`src/rtl/hazard_forward_ctrl_pkg.sv`:
```
// Shared constants for the hazard/forwarding controller: forward-mux encodings and
// multi-cycle FSM state encoding.
package hazard_forward_ctrl_pkg;

  localparam logic [1:0] FWD_REGFILE = 2'b00;
  localparam logic [1:0] FWD_EXMEM   = 2'b10;
  localparam logic [1:0] FWD_MEMWB   = 2'b01;

  // Wide enough for MC_STALL-2 with MC_STALL up to 15
  localparam int unsigned MC_CNT_W = 4;

  typedef enum logic [1:0] {
    MC_IDLE    = 2'b00,
    MC_BUSY    = 2'b01,
    MC_RELEASE = 2'b10
  } mc_state_e;

endpackage

```
`src/rtl/hazard_forward_ctrl_fwd_sel.sv`:
```
// Per-operand forward select: EX/MEM result beats MEM/WB result, x0 is never forwarded.
module hazard_forward_ctrl_fwd_sel
  import hazard_forward_ctrl_pkg::*;
(
  input  logic [4:0] i_rs,
  input  logic [4:0] i_exmem_rd,
  input  logic       i_exmem_regwrite,
  input  logic [4:0] i_memwb_rd,
  input  logic       i_memwb_regwrite,
  output logic [1:0] o_sel
);

  always_comb begin
    o_sel = FWD_REGFILE;
    if (i_exmem_regwrite && (i_exmem_rd != 5'd0) && (i_exmem_rd == i_rs)) begin
      o_sel = FWD_EXMEM;
    end else if (i_memwb_regwrite && (i_memwb_rd != 5'd0) && (i_memwb_rd == i_rs)) begin
      o_sel = FWD_MEMWB;
    end
  end

endmodule

```
`src/rtl/hazard_forward_ctrl.sv`:
```
// Pipeline hazard controller: operand forwarding, load-use stall, fixed-latency
// multi-cycle EX sequencing, branch flush and saturating event counters.
module hazard_forward_ctrl
  import hazard_forward_ctrl_pkg::*;
#(
  parameter int unsigned MC_STALL = 3,
  parameter int unsigned CNT_W    = 16
) (
  input  logic             clk,
  input  logic             rst_n,
  input  logic [4:0]       ifid_rs1,
  input  logic [4:0]       ifid_rs2,
  input  logic [4:0]       idex_rs1,
  input  logic [4:0]       idex_rs2,
  input  logic [4:0]       idex_rd,
  input  logic             idex_memread,
  input  logic             mc_start,
  input  logic [4:0]       exmem_rd,
  input  logic             exmem_regwrite,
  input  logic [4:0]       memwb_rd,
  input  logic             memwb_regwrite,
  input  logic             branch_taken,
  output logic [1:0]       forward_a_sel,
  output logic [1:0]       forward_b_sel,
  output logic             pc_hold,
  output logic             ifid_hold,
  output logic             idex_hold,
  output logic             ifid_flush,
  output logic             idex_bubble,
  output logic             exmem_bubble,
  output logic             mc_busy,
  output logic [CNT_W-1:0] lu_stall_cnt,
  output logic [CNT_W-1:0] mc_stall_cnt,
  output logic [CNT_W-1:0] flush_cnt
);

  localparam logic [MC_CNT_W-1:0] McLoad = MC_CNT_W'(MC_STALL - 2);
  localparam logic [CNT_W-1:0]    CntMax = '1;
  localparam logic [CNT_W-1:0]    CntOne = CNT_W'(1);

  mc_state_e           r_state, w_state_nxt;
  logic [MC_CNT_W-1:0] r_mc_cnt, w_mc_cnt_nxt;
  logic [CNT_W-1:0]    r_lu_cnt, r_mc_stall_cnt, r_flush_cnt;
  logic                w_flush, w_mc_req, w_mc_stall, w_lu, w_lu_stall;

  hazard_forward_ctrl_fwd_sel u_fwd_a (
    .i_rs             (idex_rs1),
    .i_exmem_rd       (exmem_rd),
    .i_exmem_regwrite (exmem_regwrite),
    .i_memwb_rd       (memwb_rd),
    .i_memwb_regwrite (memwb_regwrite),
    .o_sel            (forward_a_sel)
  );

  hazard_forward_ctrl_fwd_sel u_fwd_b (
    .i_rs             (idex_rs2),
    .i_exmem_rd       (exmem_rd),
    .i_exmem_regwrite (exmem_regwrite),
    .i_memwb_rd       (memwb_rd),
    .i_memwb_regwrite (memwb_regwrite),
    .o_sel            (forward_b_sel)
  );

  always_ff @(posedge clk or negedge rst_n) begin
    if (!rst_n) begin
      r_state  <= MC_IDLE;
      r_mc_cnt <= '0;
    end else begin
      r_state  <= w_state_nxt;
      r_mc_cnt <= w_mc_cnt_nxt;
    end
  end

  // A flush in the start cycle cancels the op, so the FSM stays idle
  always_comb begin
    w_state_nxt  = r_state;
    w_mc_cnt_nxt = r_mc_cnt;
    case (r_state)
      MC_IDLE: begin
        if (mc_start && !branch_taken) begin
          w_state_nxt  = MC_BUSY;
          w_mc_cnt_nxt = McLoad;
        end
      end
      MC_BUSY: begin
        if (r_mc_cnt == '0) w_state_nxt = MC_RELEASE;
        else                w_mc_cnt_nxt = r_mc_cnt - 1'b1;
      end
      MC_RELEASE: w_state_nxt = MC_IDLE;
      default:    w_state_nxt = MC_IDLE;
    endcase
  end

  // Priority: flush > multi-cycle stall > load-use; everything forced low in reset
  assign w_flush    = rst_n & branch_taken;
  assign w_mc_req   = (r_state == MC_BUSY) | ((r_state == MC_IDLE) & mc_start);
  assign w_mc_stall = rst_n & w_mc_req & ~branch_taken;
  assign w_lu       = idex_memread & (idex_rd != 5'd0) &
                      ((idex_rd == ifid_rs1) | (idex_rd == ifid_rs2));
  assign w_lu_stall = rst_n & w_lu & ~branch_taken & ~w_mc_stall;

  always_comb begin
    pc_hold      = w_mc_stall | w_lu_stall;
    ifid_hold    = w_mc_stall | w_lu_stall;
    idex_hold    = w_mc_stall;
    ifid_flush   = w_flush;
    idex_bubble  = w_flush | w_lu_stall;
    exmem_bubble = w_mc_stall;
    mc_busy      = (r_state == MC_BUSY) | (r_state == MC_RELEASE);
  end

  always_ff @(posedge clk or negedge rst_n) begin
    if (!rst_n) begin
      r_lu_cnt       <= '0;
      r_mc_stall_cnt <= '0;
      r_flush_cnt    <= '0;
    end else begin
      if (w_lu_stall && (r_lu_cnt != CntMax))       r_lu_cnt       <= r_lu_cnt + CntOne;
      if (w_mc_stall && (r_mc_stall_cnt != CntMax)) r_mc_stall_cnt <= r_mc_stall_cnt + CntOne;
      if (w_flush && (r_flush_cnt != CntMax))       r_flush_cnt    <= r_flush_cnt + CntOne;
    end
  end

  assign lu_stall_cnt = r_lu_cnt;
  assign mc_stall_cnt = r_mc_stall_cnt;
  assign flush_cnt    = r_flush_cnt;

endmodule

```
`config.mk`:
```
export PLATFORM = asap7
export DESIGN_NAME = hazard_forward_ctrl
export DESIGN_NICKNAME = d
export VERILOG_FILES = /design/src/rtl/hazard_forward_ctrl_pkg.sv /design/src/rtl/hazard_forward_ctrl_fwd_sel.sv /design/src/rtl/hazard_forward_ctrl.sv
export SDC_FILE = /design/constraint.sdc
export NUM_CORES = 1
export LEC_CHECK = 0
export ABC_AREA = 1
export BUFFER_PORTS_ARGS = -buffer_cell BUFx2_ASAP7_75t_R
export CORE_AREA = 1 1 11.9 12.1
export CORNER = TC
export CTS_CLUSTER_DIAMETER = 40
export CTS_CLUSTER_SIZE = 10
export DETAILED_ROUTE_END_ITERATION = 8
export DIE_AREA = 0 0 12.9 13.1
export HOLD_SLACK_MARGIN = 2.0
export PLACE_DENSITY = 0.78
export SLEW_MARGIN = 20
export SYNTH_ARGS = -nofsm -noshare
export SYNTH_HDL_FRONTEND = slang
export SYNTH_SLANG_ARGS = --single-unit
```
`constraint.sdc`:
```
# times in ps, capacitances in fF
create_clock -name clk -period 250 [get_ports clk]
set_input_delay 12.5 -clock clk [delete_from_list [all_inputs] [get_ports clk]]
set_output_delay 12.5 -clock clk [all_outputs]
set_load 1 [all_outputs]
```
After elaboration in Yosys (flattened, before gate mapping)
Index checks and enable logic that the tools add are counted.
{ "op_classes": {"n_reduce_logical": 19, "n_eq_ne": 14, "bitwise_logic": 16, "muxes": 10, "n_addsub": 4} }
{ "ops": {"columns": ["operator", "count"], "rows": [
  ["$add A16 B1 Y16 const B", 3],
  ["$ne A16 B16 Y1 const B", 3],
  ["$eq A5 B5 Y1", 6],
  ["$reduce_bool A5 Y1", 3],
  ["$logic_and A1 B1 Y1", 10],
  ["$and A1 B1 Y1", 9],
  ["$mux W2", 4],
  ["$mux W4", 2],
  ["$pmux W4 S2", 1],
  ["$ne A2 B2 Y1 const B", 3],
  ["$or A1 B1 Y1", 5],
  ["$logic_not A4 Y1", 1],
  ["$pmux W2 S2", 1],
  ["$sub A4 B1 Y4 const B", 1],
  ["$reduce_and A3 Y1", 1],
  ["$eq A2 B1 Y1 const B", 1],
  ["$eq A2 B2 Y1 const B", 1],
  ["$logic_not A2 Y1", 1],
  ["$mux W1", 2],
  ["$not A1 Y1", 2],
  ["$reduce_and A2 Y1", 1],
  ["$reduce_bool A2 Y1", 1],
  ["$logic_not A1 Y1", 1]
]} }
{ "word_totals": {"elab_cells": 68, "ff_bits": 54, "input_bits": 42, "output_inout_bits": 59} }

Depth between registers and ports, before layout
Gate-level depths: netlist of run 1.
{ "logic_depth": {"ltp_word": 8, "ltp_mapped": 9, "mapped_depth_nobuf": 8} }

Hierarchy
A second synthesis of run 1 with hierarchy kept.
{ "unflattened": {"cells_unflattened": 455, "area_unflattened_um2": 61.382} }
{ "modules_own_cells": {"columns": ["module", "seq_area_each_um2", "instances", "cells_each", "area_per_inst_um2"], "rows": [
  ["hazard_forward_ctrl", 20.470, 1, 399, 53.917],
  ["hazard_forward_ctrl_fwd_sel", 0.000, 2, 28, 3.732]
]} }

Worst setup path before layout of run 1
Ideal clock, no wire load.
{ "synth_path": {"path_kind": "register to register", "start": "reg r_flush_cnt[4] (netlist: flush_cnt[4])", "end": "reg r_flush_cnt[4] (netlist: flush_cnt[4])", "path_slack_ps": -14.2, "path_stages_with_launch": 9, "synth_period_minus_slack_ps": 264.2, "required_time_ps": 231.1, "setup_ps": 18.9, "n_path_buf": 0, "arrival_time_ps": 245.2, "path_cell_list": "DFFASRHQNx1 NOR2x1 NAND2x1 NOR2x2 NAND3x2 INVx2 NAND2x2 NAND2x1 XOR2x2"} }
{ "synth_between": {"elab_chain_len": 2, "word_cells_on_any_way": 3, "classes_between": "1 x add/sub; 1 x eq/ne; 1 x reduce/logical"} }
{ "synth_lines": {"columns": ["element", "line_no", "rtl"], "rows": [
  ["start, declared", "hazard_forward_ctrl.sv:43", "logic [CNT_W-1:0] r_lu_cnt, r_mc_stall_cnt, r_flush_cnt;"],
  ["start signal, assigned", "hazard_forward_ctrl.sv:120", "if (w_flush && (r_flush_cnt != CntMax)) r_flush_cnt <= r_flush_cnt + CntOne;"],
  ["branches (longest 2 deep; another with $add A16 B1 Y16)", null, null]
]} }
Several ways; the timed one is not identified.
A chain may end at the register's enable or synchronous reset.

Final worst setup path of run 1
{ "layout_path": {"start": "reg r_state[1]", "end": "out pc_hold"} }
{ "layout_between": {"elab_chain_len": 8, "word_cells_on_any_way": 9, "classes_between": "1 x eq/ne; 7 x bitwise; 1 x reduce/logical"} }
{ "layout_lines": {"columns": ["element", "line_no", "rtl"], "rows": [
  ["start, declared", "hazard_forward_ctrl.sv:41", "mc_state_e r_state, w_state_nxt;"],
  ["start signal, assigned", "hazard_forward_ctrl.sv:69", "r_state <= w_state_nxt;"],
  ["$logic_not A2 Y1", "hazard_forward_ctrl.sv:96", "assign w_mc_req = (r_state == MC_BUSY) | ((r_state == MC_IDLE) & mc_start);"],
  ["$and A1 B1 Y1", "hazard_forward_ctrl.sv:96", null],
  ["$or A1 B1 Y1 *", "hazard_forward_ctrl.sv:96", null],
  ["$and A1 B1 Y1 * (2 in series)", "hazard_forward_ctrl.sv:97", "assign w_mc_stall = rst_n & w_mc_req & ~branch_taken;"],
  ["$not A1 Y1", "hazard_forward_ctrl.sv:100", "assign w_lu_stall = rst_n & w_lu & ~branch_taken & ~w_mc_stall;"],
  ["$and A1 B1 Y1", "hazard_forward_ctrl.sv:100", null],
  ["$or A1 B1 Y1 *", "hazard_forward_ctrl.sv:103", "pc_hold = w_mc_stall | w_lu_stall;"],
  ["end, declared", "hazard_forward_ctrl.sv:25", "output logic pc_hold,"]
]} }
Every way passes the cells marked *; elsewhere a longest branch is shown, timed or not.

==> impl_metrics.yaml, run 1 <==
outcome:
  status: "finished, violations left"
  violations: "negative setup slack"
synth:
  syn_area_per_cell_um2: 0.142
  ys_seq_area_frac: 0.350
  ys_types: 40
  netlist_instances: 411
  netlist_area_um2: 58.4
  ys_warn_count: 1
  synth-seq-cells: 54
critical_path:
  crit_top_cell: "OAI21x1"
  cp.required_ps: 238
  critical_path_class: "flop to primary output"
  startpoint_type: "flop"
  cp_slowest_cell: "DFFASRHQNx1"
  worstSetupEndpointType: "primary output"
  crit_path_end: "pc_hold"
  crit_chain: "INVx3 > AO21x2 > NAND2x2 > NOR2x2 > OAI21x1 > BUFx6f > OAI21x1 > BUFx3"
  cp_data_arrival_time_ps: 267
  r2r-end: "flush_cnt[9]"
  cp_slowest_stage_delay_ps: 71
  r2r_setup_slack_ps: -12
  rr_startpoint: "flush_cnt[0]"
  path_depth: 8
  worstPathMaxFanout: 3
  path_buf_inv: 3
  critPathTopFamily: "flip-flops"
  cp-startpoint: "r_state[1]"
  rr_worst_depth: 8
grt:
  grt_pass1_wl_um: 1880
  grt-ovfl-total: 0
  grt_use_total: 0.0858
  grt_pass1_vias: 4319
  grt_max_degree: 43
placed_design:
  place_area_um2: 75.1
  place_hpwl_um: 943
  gp_congestion: 0.531
  dp_slack_ps: -8.72
  port_buffers: 100
sta:
  tns_ps: -224
  timing.final.crit_period_ps: 279
  fmax_mhz: 3580
  slew_headroom: 0.605
  rsz0062_at_grt: "true"
  hold_viol: 0
  fin_crit_sh: 1.12
  finalSetupViolCount: 23
  slew_viol_final: 0
  worst_slew_pin_slew_ps: 126
  setup_slack_ps: -29.1
  fin_skew_ps: 5.18
route:
  via_per_inst: 5.77
  wl_m4_um: 84
  wl_um: 1150
  wl_m3_um: 614
  drtIter0Drc: 56
  drc: 0
  dr_total_vias: 4249
  wl_per_cell_um: 1.56
  first_pass_iters: 3
  postRouteAntennaNets: 0
  wl_m2_um: 378
clock_tree:
  clockBufferDepth: 2
  clk-insertion-delay-late_ps: 60
  cts_tree: "done"
  cts-root-buf: "BUFx4"
  numClockSinks: 54
  h-tree-depth: 2
  clkTransAtPathRegs_ps: 32
  cts_made_buffers: 5
floorplan:
  dieArea_um2: 169
  die_h_um: 13.1
  ios: 101
  start_util: 0.498
  die_x_um: 12.9
  fp-row-count: 40
  core-area_um2: 117
cells_and_area:
  utilization: 0.676
  final_cell_area_um2: 79.3
  fin_nets: 697
  n_antenna_cell: 0
  layout_common_cells: "101 x BUFx2, 81 x BUFx3, 54 x INVx1, 54 x DFFASRHQNx1, 54 x TIEHIx1"
  final_common_cell: "BUFx2"
  area_delta_synth_final_pct: 35.7
  drive_gt1_frac: 0.506
pwr:
  powerDensity_nw_per_um2: 14300
  power_mw: 1.14
  power_leakage_nw: 69.0
  ir_worst_vdd_mv: 8.75
min_path:
  min-delay-path-class: "input pin to async pin"
run:
  drv_cap: 0
[logic make-up after synthesis]
family / share of synthesized area
AOI/OAI and AO/OA: 0.117
xor gates and xnor gates: 0.188
buffers and inverters: 0.0694
DFF: 0.350
other: 0.000749
and+or+nand+nor: 0.275
[cell type report]
| type | instances | area [um^2] |
|---|---|---|
| fillers | 613 | 38.0 |
| multi-input cells | 283 | 34.4 |
| flip-flops and latches | 54 | 20.5 |
| repair buffers | 189 | 15.5 |
| inverters | 68 | 3.25 |
| tie cells | 54 | 2.36 |
| well taps | 80 | 2.33 |
| clock buffers | 7 | 0.889 |
| clock inverters | 1 | 0.0875 |
[cell usage after synthesis, drive strengths merged]
cell type,n,area share
INV,68,0.055
XOR2,55,0.15
DFFASRHQN,54,0.35
NOR2,51,0.088
NAND2,41,0.070
OAI21,29,0.058
AND2,15,0.023
AND3,15,0.023
XNOR2,13,0.036
AOI21,12,0.024
AO21,9,0.014
OA21,9,0.016
NAND3,8,0.024
OR3,8,0.012
BUF,6,0.014
NOR3,5,0.016
OR4,4,0.0072
AND4,3,0.0055
OR2,2,0.0030
AO22,1,0.0022
AOI211,1,0.0030
OR5,1,0.0020
TIEHI,1,0.00075
[worst register-to-register path: cells and delay by family (launching register included)]
kind                      cells  stage delay, ps
DFF                           1              72
xor gates and xnor gates      1              33
buffers and inverters         1              16
and+or+nand+nor               6             125
[worst min-delay path by stage]
stage,endpoint,slack [ps],depth (start not counted)
floorplan,flush_cnt[0],-9,0
finish,flush_cnt[3],5,4
global placement,r_state[1],41,2
global route,flush_cnt[3],7,4
CTS,r_state[1],5,4
detailed placement,r_state[1],41,2
[stage by stage]
step                      hold slack (ps)  instances
final                                4.71        736
after global routing                 7.29        736
after CTS                            5.45        726
after detailed placement             41.3        698
after global placement               40.9        698
after floorplan                     -8.66        464
[timing repair]
item	in CTS	in global routing
hold buffers	4	0
gates resized for setup	5	6
cloned	1	0
setup buffers	15	12
hold endpoints to repair	55	0
pin swaps	14	28
endpoints found under the setup margin	19	45
[power by group]
group	leakage, nW	internal, mW	switching (mW)	total [mW]
clock	1.24	0.0686	0.0809	0.149
combinational	58.7	0.353	0.280	0.633
sequential	9.01	0.300	0.0534	0.353
[sequential cells by signal (all words and copies together) (netlist names)]
| signal | cells |
|---|---|
| lu_stall_cnt | 16 |
| r_mc_cnt | 4 |
| r_state | 2 |
| flush_cnt | 16 |
| mc_stall_cnt | 16 |
[routing by layer]
metal	vias up	track usage	share of wire
M3	203	0.190	0.53
M5	0	0.0323	0.061
M2	2264	0.171	0.33
M7	-	0	0
M6	0	0	0
M4	84	0.0256	0.073
M1	1698	-	-
(Power assumes the default switching activity.)
==> inputs of run 2 (changes only) <==
--- a/config.mk
+++ b/config.mk
@@ -5,16 +5,15 @@
 export SDC_FILE = /design/constraint.sdc
 export NUM_CORES = 1
 export LEC_CHECK = 0
-export ABC_AREA = 1
-export BUFFER_PORTS_ARGS = -buffer_cell BUFx2_ASAP7_75t_R
-export CORE_AREA = 1 1 11.9 12.1
+export CORE_AREA = 1 1 10.2 10.4
 export CORNER = TC
 export CTS_CLUSTER_DIAMETER = 40
 export CTS_CLUSTER_SIZE = 10
 export DETAILED_ROUTE_END_ITERATION = 8
-export DIE_AREA = 0 0 12.9 13.1
+export DIE_AREA = 0 0 11.2 11.4
+export DONT_BUFFER_PORTS = 1
 export HOLD_SLACK_MARGIN = 2.0
-export PLACE_DENSITY = 0.78
+export PLACE_DENSITY = 0.76
 export SLEW_MARGIN = 20
 export SYNTH_ARGS = -nofsm -noshare
 export SYNTH_HDL_FRONTEND = slang
==> run 2 against run 1 <==
  * The run still ends with negative setup slack unresolved
  * Combinational power fell by 46%
  * Non-clock buffer count is 104 lower
  * Global-route usage is 0.49 points higher
  * Synthesized cell count down 23%
  * Sequential share of layout area is 8.4 points higher
  * First-iteration DRC count decreased by 25%
  * Sequential power decreased by 11%
  * Die area is 24% lower
  * Fmax down 8.7%
  * Critical path depth fell by 2
==> impl_metrics.yaml, run 2 <==
grt:
  grt_pass1_vias: 3264
  grt_pass1_wl_um: 1520
  top_usage_layer: "M2"
  grtUsagem2: 0.186
  gr-usage-m3: 0.184
  m4_usage: 0.0457
  grt-ovfl-total: 0
  grt_use_total: 0.0907
  grt_max_degree: 29
cells_and_area:
  n_antenna_cell: 0
  final_common_cell: "BUFx3"
  utilization: 0.713
  fin_nets: 501
  layout_common_cells: "68 x BUFx3, 56 x INVx1, 54 x DFFASRHQNx1, 54 x TIEHIx1, 42 x XNOR2x2"
  area_delta_synth_final_pct: 28.2
  finalNonFillerCells: 528
  fillers: 449
  drive_gt1_frac: 0.413
critical_path:
  crit_chain: "OR4x1 > OR5x1 > OR2x2 > OR4x1 > OR3x1 > AOI22x1"
  cp_data_arrival_time_ps: 348
  r2r-end: "lu_stall_cnt[13]"
  rr_worst_depth: 6
  crit_path_end: "lu_stall_cnt[13]"
  critical_path_class: "flop to flop"
  startpoint_type: "flop"
  cp.required_ps: 292
  rr_startpoint: "lu_stall_cnt[3]"
  worstSetupEndpointType: "flop"
  cp-startpoint: "lu_stall_cnt[3]"
  cp_slowest_cell: "DFFASRHQNx1"
  crit_top_cell: "OR4x1"
  worstPathMaxFanout: 3
  cp_slowest_stage_delay_ps: 73
  r2r_setup_slack_ps: -56
floorplan:
  die_x_um: 11.2
  fp-row-count: 34
  start_util: 0.556
  dieArea_um2: 128
  core-area_um2: 83.8
  ios: 101
  die_h_um: 11.4
sta:
  fin_skew_ps: 8.74
  timing.final.crit_period_ps: 306
  slew_viol_final: 0
  fin_crit_sh: 1.22
  tns_ps: -1351
  worst_slew_pin_slew_ps: 126
  fmax_mhz: 3270
  hold_viol: 0
  rsz0062_at_grt: "true"
  finalSetupViolCount: 48
  setup_slack_ps: -55.7
  slew_headroom: 0.607
clock_tree:
  clockBufferDepth: 2
  cts-root-buf: "BUFx2"
  clkTransAtPathRegs_ps: 54
  cts_made_buffers: 5
  clk-insertion-delay-late_ps: 61
  h-tree-depth: 2
  numClockSinks: 54
  cts_tree: "done"
outcome:
  status: "finished, violations left"
  violations: "negative setup slack"
route:
  dr_total_vias: 3300
  postRouteAntennaNets: 0
  first_pass_iters: 4
  wl_per_cell_um: 1.77
  drtIter0Drc: 42
  drc: 0
  wl_m4_um: 121
  via_per_inst: 6.25
  wl_m3_um: 450
  wl_m2_um: 311
  wl_um: 937
synth:
  synth-async-reset-ratio: 1.00
  ys_seq_area_frac: 0.439
  ys_types: 27
  synth_common_cells: "58 x INVx1, 54 x DFFASRHQNx1, 42 x XNOR2x2, 19 x OR3x1, 15 x AND2x2"
  synth-main-ff-cell: "DFFASRHQNx1"
  ys_top_cells_by_area: "DFFASRHQNx1 44%, XNOR2x2 14%, INVx1 5.4%, XOR2x2 3.8%, OR3x1 3.6%"
  synth.most_common_cell: "INVx1"
  synth-seq-cells: 54
  netlist_area_um2: 46.6
  netlist_instances: 317
  synth_top_area_frac: 0.439
  syn_area_per_cell_um2: 0.147
  ys_warn_count: 1
  yosys.area.top_type: "DFFASRHQNx1"
pwr:
  power_leakage_nw: 51.3
  sw_frac_of_total: 0.356
  p_clk_frac: 0.147
  pwr-share-comb: 0.446
  ir_worst_vdd_mv: 3.93
  p_seq_frac: 0.407
  switchingPower_mw: 0.274
  p_int_mw: 0.495
  powerDensity_nw_per_um2: 12900
placed_design:
  dp_cells: 491
  gp_congestion: 0.583
  place_hpwl_um: 722
  port_buffers: 0
run:
  drv_cap: 0
min_path:
  min-delay-path-class: "input pin to flop"
## run 2: cell count changes in the layout (fill, tap and decap cells not counted), sizes merged, moves of 7 or more
cell and change:
XOR2 -44, NOR2 -40, OAI21 -16, OR4 +11, AOI21 -10, OR3 +11
XNOR2 +31, OR5 +7, INV -8, NAND2 -32, BUF -106
## run 2: final cells by class
class	count	area (um^2)	share of cell area
inverter	58	2.57	0.0430
clock inverter	3	0.248	0.00415
tap	68	1.98	0.0332
clock buffer	5	0.365	0.00610
multi-input combinational	201	23.9	0.400
sequential	54	20.5	0.343
tie	54	2.36	0.0395
timing repair buffer	85	7.84	0.131
## run 2: critical path: cells and delay by family, from the launching register on
family          cells  cell delay, ps
flops               1              73
simple gates        5             196
compound gates      1              16
## run 2: logic make-up after synthesis
group,after synthesis,synth area share
simple gates,108,0.220
buf+inv,61,0.0591
xor+xnor,55,0.190
flops,54,0.439
compound gates,38,0.0907
other cells,1,0.000938
## run 2: worst min path at each step
| stage | to | cells after the start | slack [ps] | from |
|---|---|---|---|---|
| floorplan | flush_cnt[0] | 0 | -9 | rst_n |
| finish | flush_cnt[15] | 5 | 10 | branch_taken |
| global placement | lu_stall_cnt[4] | 0 | -8 | rst_n |
| detailed placement | lu_stall_cnt[4] | 0 | -8 | rst_n |
| CTS | flush_cnt[15] | 5 | 8 | branch_taken |
| global route | flush_cnt[15] | 5 | 8 | branch_taken |
## run 2: stage by stage
step | total power [mW] | cell area [um^2] | setup slack [ps] | hold WS, ps
floorplan | 0.547 | 49.2 | -64.0 | -8.66
detailed placement | 0.628 | 56.0 | -53.9 | -7.53
global route | 0.796 | 59.7 | -63.0 | 8.00
CTS | 0.764 | 59.2 | -50.7 | 8.39
global placement | 0.622 | 56.0 | -50.0 | -7.58
finish | 0.769 | 59.7 | -55.7 | 10.1
## run 2: layer usage
metal | vias up | part of all wire
M5 | 0 | 0.057
M7 | - | 0
M2 | 1756 | 0.33
M3 | 216 | 0.48
M1 | 1268 | -
M4 | 60 | 0.13
M6 | 0 | 0
## run 2: timing repair
action / CTS / global route
pin swaps: 35 / 12
gates resized for setup: 11 / 3
setup buffers: 16 / 6
endpoints found under the hold margin: 63 / 0
endpoints found under the setup margin: 52 / 52
hold buffers: 8 / 0
## run 2: power groups by stage
stage / Sequential [mW] / Clock, mW / Combinational, mW
after CTS: 0.313 / 0.112 / 0.339
final: 0.313 / 0.113 / 0.343
after global placement: 0.321 / 0 / 0.301
after global routing: 0.316 / 0.120 / 0.360
after floorplan: 0.333 / 0 / 0.214
after detailed placement: 0.322 / 0 / 0.305
==> inputs of run 3 (changes only) <==
--- a/config.mk
+++ b/config.mk
@@ -13,7 +13,8 @@
 export DIE_AREA = 0 0 11.2 11.4
 export DONT_BUFFER_PORTS = 1
 export HOLD_SLACK_MARGIN = 2.0
-export PLACE_DENSITY = 0.76
+export PLACE_DENSITY = 0.73
+export SKIP_LAST_GASP = 1
 export SLEW_MARGIN = 20
 export SYNTH_ARGS = -nofsm -noshare
 export SYNTH_HDL_FRONTEND = slang
==> run 3 against run 2 <==
  * The flow still finishes with violations (negative setup slack)
  * First-iteration DRC count grew 45%
  * Count of clock-buffer cells in the layout stayed put
  * Via count grew 2.8%
  * Hold slack worse by 5.4 ps
  * Sequential cell count unchanged
  * Register-to-register slack better by 2 ps
  * Clock skew rose by 0.091 ps
  * Cell count is 1.3% higher
  * Sequential power hardly changed
  * Fmax increased by 0.67%
  * Combinational power grew 3%
==> impl_metrics.yaml, run 3 (synthesized netlist as in run 2, its figures left out) <==
outcome:
  status: "finished, violations left"
  violations: "negative setup slack"
pwr:
  powerDensity_nw_per_um2: 13000
  power_mw: 0.785
  ir_worst_vdd_mv: 4.53
  power_leakage_nw: 52.9
grt:
  grt_use_total: 0.0935
  grt_pass1_vias: 3300
  grt_pass1_wl_um: 1550
  grt_max_degree: 37
  grt-ovfl-total: 0
route:
  dr_total_vias: 3394
  drc: 0
  first_pass_iters: 2
  drtIter0Drc: 61
  via_per_inst: 6.34
  wl_um: 980
  postRouteAntennaNets: 0
  wl_per_cell_um: 1.83
critical_path:
  worstPathMaxFanout: 3
  crit_chain: "OR4x1 > OR5x1 > OR2x2 > OR4x1 > OR3x1 > AOI22x1"
  cp_data_arrival_time_ps: 347
  worstSetupEndpointType: "flop"
  cp.required_ps: 293
  cp_slowest_stage_delay_ps: 72
  crit_top_cell: "OR4x1"
  critical_path_class: "flop to flop"
  startpoint_type: "flop"
  cp_slowest_cell: "DFFASRHQNx1"
cells_and_area:
  final_cell_area_um2: 60.5
  final_common_cell: "BUFx3"
  drive_gt1_frac: 0.426
  finalNonFillerCells: 535
  layout_common_cells: "75 x BUFx3, 56 x INVx1, 54 x DFFASRHQNx1, 54 x TIEHIx1, 42 x XNOR2x2"
  area_delta_synth_final_pct: 29.7
  fin_nets: 508
  n_antenna_cell: 0
  utilization: 0.722
floorplan:
  die_x_um: 11.2
  ios: 101
  fp-row-count: 34
  die_h_um: 11.4
  start_util: 0.556
  core-area_um2: 83.8
  dieArea_um2: 128
min_path:
  min-delay-path-class: "input pin to async pin"
sta:
  setup_slack_ps: -53.7
  timing.final.crit_period_ps: 304
  slew_headroom: 0.499
  worst_slew_pin_slew_ps: 160
  rsz0062_at_grt: "true"
  hold_viol: 0
  fin_crit_sh: 1.21
  tns_ps: -1433
  fin_skew_ps: 8.83
  finalSetupViolCount: 50
  slew_viol_final: 0
  fmax_mhz: 3290
clock_tree:
  cts_made_buffers: 5
  cts_tree: "done"
  h-tree-depth: 2
  cts-root-buf: "BUFx2"
  clk-insertion-delay-late_ps: 63
  clkTransAtPathRegs_ps: 53
  clockBufferDepth: 2
  numClockSinks: 54
placed_design:
  gp_congestion: 0.558
  dp_cells: 495
  port_buffers: 0
  place_area_um2: 56.3
  place_hpwl_um: 749
run:
  drv_cap: 0
run 3: critical path: cells and delay by family (launching register included):
family	cells	cell delay, ps
AOI/OAI and AO/OA	1	16
DFF	1	72
and+or+nand+nor	5	199
run 3: repair_timing:
action | 4_1_cts | 5_1_grt
pin swaps | 29 | 13
cloned | 0 | 0
gates resized for setup | 13 | 6
endpoints found under the hold margin | 65 | 0
setup buffers | 18 | 9
hold buffers | 8 | 0
setup endpoints to repair | 52 | 53
run 3: per-stage QoR:
step | setup WS [ps] | hold slack [ps]
floorplan | -64.0 | -8.66
global placement | -47.1 | -7.44
detailed placement | -54.7 | -7.35
CTS | -50.5 | 4.95
global route | -62.5 | 4.71
finish | -53.7 | 4.74
run 3: final timing paths:
kind | cells past startpoint | endpoint | from | slack [ps]
worst max register to register | 6 | lu_stall_cnt[13] | lu_stall_cnt[2] | -54
worst min-delay path | 3 | flush_cnt[9] | rst_n | 5
max in group asynchronous | 3 | flush_cnt[15] | rst_n | 182
min in group clk | 5 | flush_cnt[8] | branch_taken | 7
worst max-delay path | 6 | lu_stall_cnt[13] | lu_stall_cnt[2] | -54
worst min register to register | 2 | r_mc_cnt[3] | r_mc_cnt[3] | 63
run 3: cell type report:
class,instances,area (um^2)
Multi-Input combinational cell,201,24.0
Fill cell,447,23.3
Sequential cell,54,20.5
Timing Repair Buffer,92,8.46
Inverter,58,2.57
Tie cell,54,2.36
Tap cell,68,1.98
Clock buffer,5,0.365
Clock inverter,3,0.306
run 3: power breakdown:
part | internal [mW] | leakage [nW] | switching (mW)
clock network | 0.0287 | 0.725 | 0.0890
registers | 0.279 | 9.51 | 0.0334
logic | 0.198 | 42.7 | 0.158
total | 0.505 | 52.9 | 0.280
run 3: per-layer routing:
layer,track usage,vias up,routed length (um)
M4,0.0432,59,123
M7,0,-,0
M1,-,1284,-
M6,0,0,0
M2,0.184,1804,306
M5,0.0318,0,56
M3,0.198,247,494
